--- config.mk ---
export PLATFORM = asap7
export DESIGN_NAME = alu_share_arbiter
export DESIGN_NICKNAME = d
export VERILOG_FILES = /design/src/rtl/alu_share_arbiter.sv
export SDC_FILE = /design/constraint.sdc
export NUM_CORES = 1
export LEC_CHECK = 0
export ABC_AREA = 1
export ABC_CLOCK_PERIOD_IN_PS = 350
export BUFFER_PORTS_ARGS = -buffer_cell BUFx3_ASAP7_75t_R
export CAP_MARGIN = 20
export CORE_AREA = 1 1 19.6 19.8
export CORNER = TC
export CTS_BUF_LIST = BUFx2_ASAP7_75t_R
export DETAILED_ROUTE_END_ITERATION = 12
export DIE_AREA = 0 0 20.6 20.8
export PLACE_DENSITY = 0.69
export SLEW_MARGIN = 25
export SYNTH_ARGS = -nofsm -noshare
export SYNTH_HDL_FRONTEND = slang
export SYNTH_SLANG_ARGS = --single-unit
--- constraint.sdc ---
# times in ps, capacitances in fF
create_clock -name clk -period 350 [get_ports clk]
set_input_delay 52.5 -clock clk [delete_from_list [all_inputs] [get_ports clk]]
set_output_delay 52.5 -clock clk [all_outputs]
set_load 1 [all_outputs]
--- src/rtl/alu_share_arbiter.sv ---
// Two-port arbiter in front of one shared combinational ALU.
// Each port gets a registered response slot filled one cycle after grant.
package CorePack;
  typedef logic [63:0] data_t;
  typedef enum logic [3:0] {
    ALU_DEFAULT = 4'd0,
    ALU_ADD     = 4'd1,
    ALU_SUB     = 4'd2,
    ALU_AND     = 4'd3,
    ALU_OR      = 4'd4,
    ALU_XOR     = 4'd5,
    ALU_SLL     = 4'd6,
    ALU_SRL     = 4'd7,
    ALU_SRA     = 4'd8,
    ALU_SLT     = 4'd9,
    ALU_SLTU    = 4'd10
  } alu_op_enum;
endpackage

module alu_share_arbiter
  import CorePack::*;
#(
  parameter int RR_EN  = 1,
  parameter int DATA_W = 64
) (
  input  logic              clk,
  input  logic              rstn,
  input  logic              req0_valid,
  output logic              req0_ready,
  input  logic [DATA_W-1:0] req0_a,
  input  logic [DATA_W-1:0] req0_b,
  input  alu_op_enum        req0_op,
  output logic              resp0_valid,
  input  logic              resp0_ready,
  output logic [DATA_W-1:0] resp0_res,
  input  logic              req1_valid,
  output logic              req1_ready,
  input  logic [DATA_W-1:0] req1_a,
  input  logic [DATA_W-1:0] req1_b,
  input  alu_op_enum        req1_op,
  output logic              resp1_valid,
  input  logic              resp1_ready,
  output logic [DATA_W-1:0] resp1_res,
  output logic [DATA_W-1:0] alu_a,
  output logic [DATA_W-1:0] alu_b,
  output alu_op_enum        alu_op,
  input  logic [DATA_W-1:0] alu_res
);

  logic elig0;
  logic elig1;
  logic gnt0;
  logic gnt1;
  logic rr_ptr;

  // A full slot may still accept if it drains this same cycle.
  assign elig0 = req0_valid && (!resp0_valid || resp0_ready);
  assign elig1 = req1_valid && (!resp1_valid || resp1_ready);

  always_comb begin
    gnt0 = 1'b0;
    gnt1 = 1'b0;
    if (elig0 && elig1) begin
      if ((RR_EN != 0) && rr_ptr) gnt1 = 1'b1;
      else                        gnt0 = 1'b1;
    end else begin
      gnt0 = elig0;
      gnt1 = elig1;
    end
  end

  assign req0_ready = gnt0;
  assign req1_ready = gnt1;

  always_comb begin
    alu_a  = '0;
    alu_b  = '0;
    alu_op = ALU_DEFAULT;
    unique case (1'b1)
      gnt0: begin
        alu_a  = req0_a;
        alu_b  = req0_b;
        alu_op = req0_op;
      end
      gnt1: begin
        alu_a  = req1_a;
        alu_b  = req1_b;
        alu_op = req1_op;
      end
      default: ;
    endcase
  end

  always_ff @(posedge clk or negedge rstn) begin
    if (!rstn) begin
      rr_ptr <= 1'b0;
    end else if (gnt0) begin
      rr_ptr <= 1'b1;
    end else if (gnt1) begin
      rr_ptr <= 1'b0;
    end
  end

  always_ff @(posedge clk or negedge rstn) begin
    if (!rstn) begin
      resp0_valid <= 1'b0;
      resp0_res   <= '0;
    end else if (gnt0) begin
      resp0_valid <= 1'b1;
      resp0_res   <= alu_res;
    end else if (resp0_ready) begin
      resp0_valid <= 1'b0;
    end
  end

  always_ff @(posedge clk or negedge rstn) begin
    if (!rstn) begin
      resp1_valid <= 1'b0;
      resp1_res   <= '0;
    end else if (gnt1) begin
      resp1_valid <= 1'b1;
      resp1_res   <= alu_res;
    end else if (resp1_ready) begin
      resp1_valid <= 1'b0;
    end
  end

endmodule

==> results of run 1 <==
Yosys cell counts, drive strengths merged:
master and instances:
AOI21 4, AO21 2, OAI22 132, NAND2 384, OA21 1, INV 399
BUF 57, OAI21 4, DFFASRHQN 131, TIEHI 1
through the flow:
step                      TNS, ps  power (mW)  utilization (%)
after CTS                   -4111        1.72             59.0
after detailed placement        0        1.42             54.2
after global routing        -6760        1.80             59.8
after global placement          0        1.41             54.2
final                       -4304        1.73             59.8
after floorplan                 0        1.01                -
metal layers:
| layer | share of wire [%] | vias up | global-route usage [%] |
|---|---|---|---|
| M4 | 18 | 378 | 9.94 |
| M2 | 30 | 6459 | 25.7 |
| M7 | 0 | - | 0 |
| M3 | 41 | 1118 | 23.4 |
| M1 | - | 4815 | - |
| M6 | 0.020 | 0 | 0 |
| M5 | 11 | 6 | 8.20 |
path summary, 6_finish.rpt:
path                              startpoint  slack [ps]  depth (start not counted)       endpoint
worst max-delay path             resp0_valid         -41                          8      alu_b[53]
worst min-delay path              alu_res[5]          13                          5   resp0_res[5]
worst max register to register   resp1_valid          50                          8  resp1_res[21]
worst min register to register  resp0_res[5]          71                          3   resp0_res[5]
max in group asynchronous               rstn         226                          5  resp0_res[34]
min in group asynchronous               rstn          15                          4  resp0_res[48]
worst reg2reg max path, stage delays in order (launching register included):
cell         delay [ps]
DFFASRHQNx1          75
INVx2                18
AOI21x1              19
OAI21x1              13
BUFx6f               27
BUFx3                27
BUFx3                56
NAND2x1              28
NAND2x1              17
flip-flops by register name, indices dropped and copies added, names as in the netlist:
| signal | count |
|---|---|
| resp0_res | 64 |
| resp1_res | 64 |
| resp0_valid | 1 |
| resp1_valid | 1 |
| rr_ptr | 1 |
layout make-up:
class,instances,area (um^2),share of cell area [%]
repair buffers,794,73.1,35.4
multi-input cells,527,54.0,26.2
flip-flops and latches,131,49.7,24.1
inverters,399,17.5,8.47
tie cells,131,5.73,2.78
well taps,138,4.02,1.95
clock buffers,17,1.24,0.600
clock inverters,15,1.12,0.544
power by group through the flow:
stage / clock [mW] / combinational (mW) / sequential, mW
after floorplan: 0 / 0.465 / 0.543
after global placement: 0 / 0.866 / 0.546
after detailed placement: 0 / 0.870 / 0.547
after CTS: 0.244 / 0.941 / 0.534
after global routing: 0.257 / 1.00 / 0.538
final: 0.242 / 0.958 / 0.534
kinds of logic (layout without fill, tap and decap cells):
group,Yosys count,after routing,share of synthesized area (%)
compound gates,143,143,16.2
buf+inv,456,1225,17.7
flops,131,131,39.4
other cells,1,131,0.0347
simple gates,384,384,26.6
repair_timing:
item                                    in CTS  in global routing
endpoints found under the setup margin     134                133
pin swaps                                    7                  5
setup buffers                               13                  9
gates resized for setup                     38                 23
endpoints found under the hold margin      171                  6
hold buffers                               132                  4
gates cloned                                11                  2
==> reports/results.ini, run 1 <==
[run_status]
violations = setup timing
status = finished with violations

[run]
maxCapViolations = 0

[route]
via_per_inst = 5.94
vias = 12800
post_drt_wl_per_cell_um = 2.27
m2_length_um = 1470
drt_wl_total_um = 4900
drtIter0Drc = 183
drc = 0
m3WireLength_um = 2020
dr.pass1.iters = 4
m4WireLength_um = 876
antenna_left = 0

[pwr]
p_int_mw = 1.05
seqPwrFrac_pct = 30.8
power-per-cell-area_mw_per_mm2 = 8400
peakVddDrop_v = 0.00281
comb_power_share_pct = 55.3
netSwitchingPower_mw = 0.680
p_clk_share_pct = 13.9
swShare_pct = 39.2
p_leak_nw = 162

[placed_design]
hpwl_um = 3870
placed_cells = 1949
portBuffers = 597
place.gp.congestion = 0.629
place_area_um2 = 187
dp_slack_ps = 29.6

[die]
start_util_pct = 36.5
row_count = 69
coreArea_um2 = 345
dieWidth_um = 20.6
die_area_um2 = 428
io_pins = 598
fp.dieH_um = 20.8

[finish]
final_common_cell = BUFx3
final_cell_mix = BUFx3, INVx1, NAND2x1
fin_cells = 2152
final_layout_size_suffix_gt1_share_pct = 41.2
areaGrowthSynthToFinish_pct = 63.7
final_nets = 2335
nFillCells = 1852
antenna_cells = 0
stdcell_area_um2 = 206

[synthesis]
synth_top_cell_area_share_pct = 39.4
synth_area_leaders = DFFASRHQNx1, NAND2x1, OAI22x1, INVx1, BUFx3
postSynthCellCount = 1115
synth-seq-area-share_pct = 39.4
yosys.area.top_type = DFFASRHQNx1
synth.avg_cell_area_um2 = 0.113
syn_area_um2 = 126
yosys_warnings = 1
ys_types = 13
ys_ff_latch = 131

[worst_setup_path]
cp_num_buf_inv = 5
endpoint_kind = output port
crit_chain = INVx2 -> AOI21x1 -> OAI21x1 -> BUFx3 -> BUFx12f -> BUFx12f -> OAI22x1 -> BUFx3
slowest_stage = DFFASRHQNx1
worst_ep_arrival_time_ps = 338
critPathMaxFanout = 21
criticalPathCategory = register to output port
slowest_delay_ps = 70
worstPathRequired_ps = 298
cp-start-kind = register
cp_top_family = buffers and inverters

[clock_network]
clkLatencyLatePin_ps = 86
numCtsBuffers = 17
cts-root-buf = BUFx2
cts_tree = done
clock_sinks = 131
clkTransAtPathRegs_ps = 40
htreeDepth = 4
clock_path_buffers = 2

[sta]
finalMaxSlewViolations = 0
hold_viol_final = 0
worstMarginPinSlew_ps = 158
grt_setup_unrepaired = true
fmax_ghz = 2.56
skew_ps = 7.86
whs_ps = 13.3
setup_viol = 132
setup_ws_ps = -40.9
timing.final.crit_share_pct = 112
min_period_ps = 391
slew_headroom_pct = 50.6

[min_path]
hp-class = primary input to register

[global_routing]
grt-ovfl-total = 0
grt_pass1_wl_um = 7050
grt_util_all_layers_pct = 13.4
grt_max_degree = 46
grt_pass1_vias = 12200

(Power assumes the default switching activity.)
==> run 2: changes to the inputs <==
CTS_BUF_LIST = BUFx16f_ASAP7_75t_R   (was BUFx2_ASAP7_75t_R)
==> reports/results.ini, run 2 (same netlist as run 1, synthesis figures left out) <==
[placed_design]
place_area_um2 = 187  ; unchanged
hpwl_um = 3870  ; unchanged
placed_cells = 1949  ; unchanged
place.gp.congestion = 0.629  ; unchanged
portBuffers = 597  ; unchanged

[clock_network]
clock_sinks = 131  ; unchanged
htreeDepth = 4  ; unchanged
cts_tree = done
cts-root-buf = BUFx16f
clkTransAtPathRegs_ps = 12  ; -28 ps
cts_hold_buf = 0  ; -100%
numCtsBuffers = 17  ; unchanged
clock_path_buffers = 2  ; unchanged
clkLatencyLatePin_ps = 61  ; -25 ps

[min_path]
hp-class = primary input to async pin

[die]
row_count = 69  ; unchanged
die_area_um2 = 428  ; unchanged
coreArea_um2 = 345  ; unchanged
start_util_pct = 36.5  ; unchanged
fp.dieH_um = 20.8  ; unchanged
dieWidth_um = 20.6  ; unchanged
io_pins = 598  ; unchanged

[sta]
hold_viol_final = 0  ; unchanged
worstMarginPinSlew_ps = 132  ; -26.0 ps
timing.final.crit_share_pct = 101  ; -10 points
fmax_ghz = 2.82  ; +10%
setup_ws_ps = -4.52  ; +36.4 ps
setup_viol = 18  ; -86%
grt_setup_unrepaired = true
min_period_ps = 355  ; -36.4 ps
finalMaxSlewViolations = 0  ; unchanged
skew_ps = 7.39  ; -0.473 ps
whs_ps = 5.91  ; -7.35 ps
slew_headroom_pct = 58.8  ; +8.1 points

[finish]
reg_top3 = resp0_res: 64 flops, resp1_res: 64 flops
stdcell_area_um2 = 199  ; -3.5%
final_common_cell = BUFx3
fin_cells = 2009  ; -6.6%
post-route-util_pct = 57.7  ; -2.1 points
final_layout_size_suffix_gt1_share_pct = 36.7  ; -4.5 points
final_cell_mix = BUFx3, INVx1, NAND2x1
antenna_cells = 0  ; unchanged
final_nets = 2192  ; -6.1%
areaGrowthSynthToFinish_pct = 58.0

[route]
m3WireLength_um = 1900  ; -5.9%
drt_wl_total_um = 4770  ; -2.6%
m4WireLength_um = 840  ; -4.1%
m2_length_um = 1490  ; +0.95%
dr.pass1.iters = 4  ; unchanged
vias = 12000  ; -6.1%
via_per_inst = 5.97  ; +0.63%
antenna_left = 0  ; unchanged
drc = 0  ; unchanged
post_drt_wl_per_cell_um = 2.37  ; +4.4%
drtIter0Drc = 183  ; unchanged

[global_routing]
grt_max_degree = 46  ; unchanged
grt_pass1_wl_um = 6870  ; -2.5%
grt_pass1_vias = 11500  ; -6.0%
grt_util_all_layers_pct = 13.2  ; -0.25 points
grt-ovfl-total = 0  ; unchanged

[pwr]
p_leak_nw = 157  ; -2.7%
power-per-cell-area_mw_per_mm2 = 10100  ; +21%
peakVddDrop_v = 0.00498  ; +77%

[run]
maxCapViolations = 0  ; unchanged

[worst_setup_path]
cp-start-kind = register
critPathMaxFanout = 13  ; -38%
endpoint_kind = output port
worst_ep_arrival_time_ps = 302  ; -36 ps
worstPathRequired_ps = 298  ; about the same
criticalPathCategory = register to output port

[run_status]
violations = setup timing
status = finished with violations

run 2: final timing paths:
kind	start	to	slack (ps)	cells after the start
setup / recovery	resp0_valid	alu_a[53]	-5	7
hold / removal	rstn	resp1_res[61]	6	1
setup reg to reg	resp1_valid	resp1_res[25]	60	9
hold reg to reg	resp0_res[4]	resp0_res[4]	73	3
max in group asynchronous	rstn	resp1_res[6]	225	2
min in group clk	alu_res[63]	resp0_res[63]	12	3
run 2: per-stage QoR:
step | setup WS [ps] | total power, mW | setup TNS, ps
6_report | -4.52 | 2.02 | -26.6
5_1_grt | -13.1 | 2.09 | -866
4_1_cts | -6.36 | 2.01 | -119
3_5_place_dp | 29.6 | 1.42 | 0
3_3_place_gp | 31.9 | 1.41 | 0
2_1_floorplan | 81.8 | 1.01 | 0
run 2: final cells by class:
type | instances | area (um^2)
Clock buffer | 17 | 5.45
Clock inverter | 15 | 1.12
Fill cell | 1895 | 146
Inverter | 399 | 17.5
Multi-Input combinational cell | 527 | 54.0
Sequential cell | 131 | 49.7
Tap cell | 138 | 4.02
Tie cell | 131 | 5.73
Timing Repair Buffer | 651 | 61.6
run 2: what timing repair did:
item	CTS	global route
setup endpoints to repair	132	132
resized for setup	28	14
cloned	7	4
pin swaps	6	5
setup buffers	9	8
run 2: critical path, stage by stage (launching register included):
cell         delay, ps
DFFASRHQNx1         62
INVx2               12
AOI21x1             21
OAI21x1             28
BUFx3               35
BUFx16f             26
OAI22x1             25
BUFx3               24
run 2: routing by layer:
metal / global-route usage [%] / vias up
M7: 0 / -
M6: 0 / 0
M5: 8.46 / 2
M4: 9.81 / 360
M3: 22.0 / 1056
M2: 25.8 / 6055
M1: - / 4529
run 2: power by group:
group | total, mW | internal, mW | switching, mW
sequential | 0.541 | 0.510 | 0.0310
combinational | 0.917 | 0.456 | 0.461
clock | 0.564 | 0.346 | 0.217
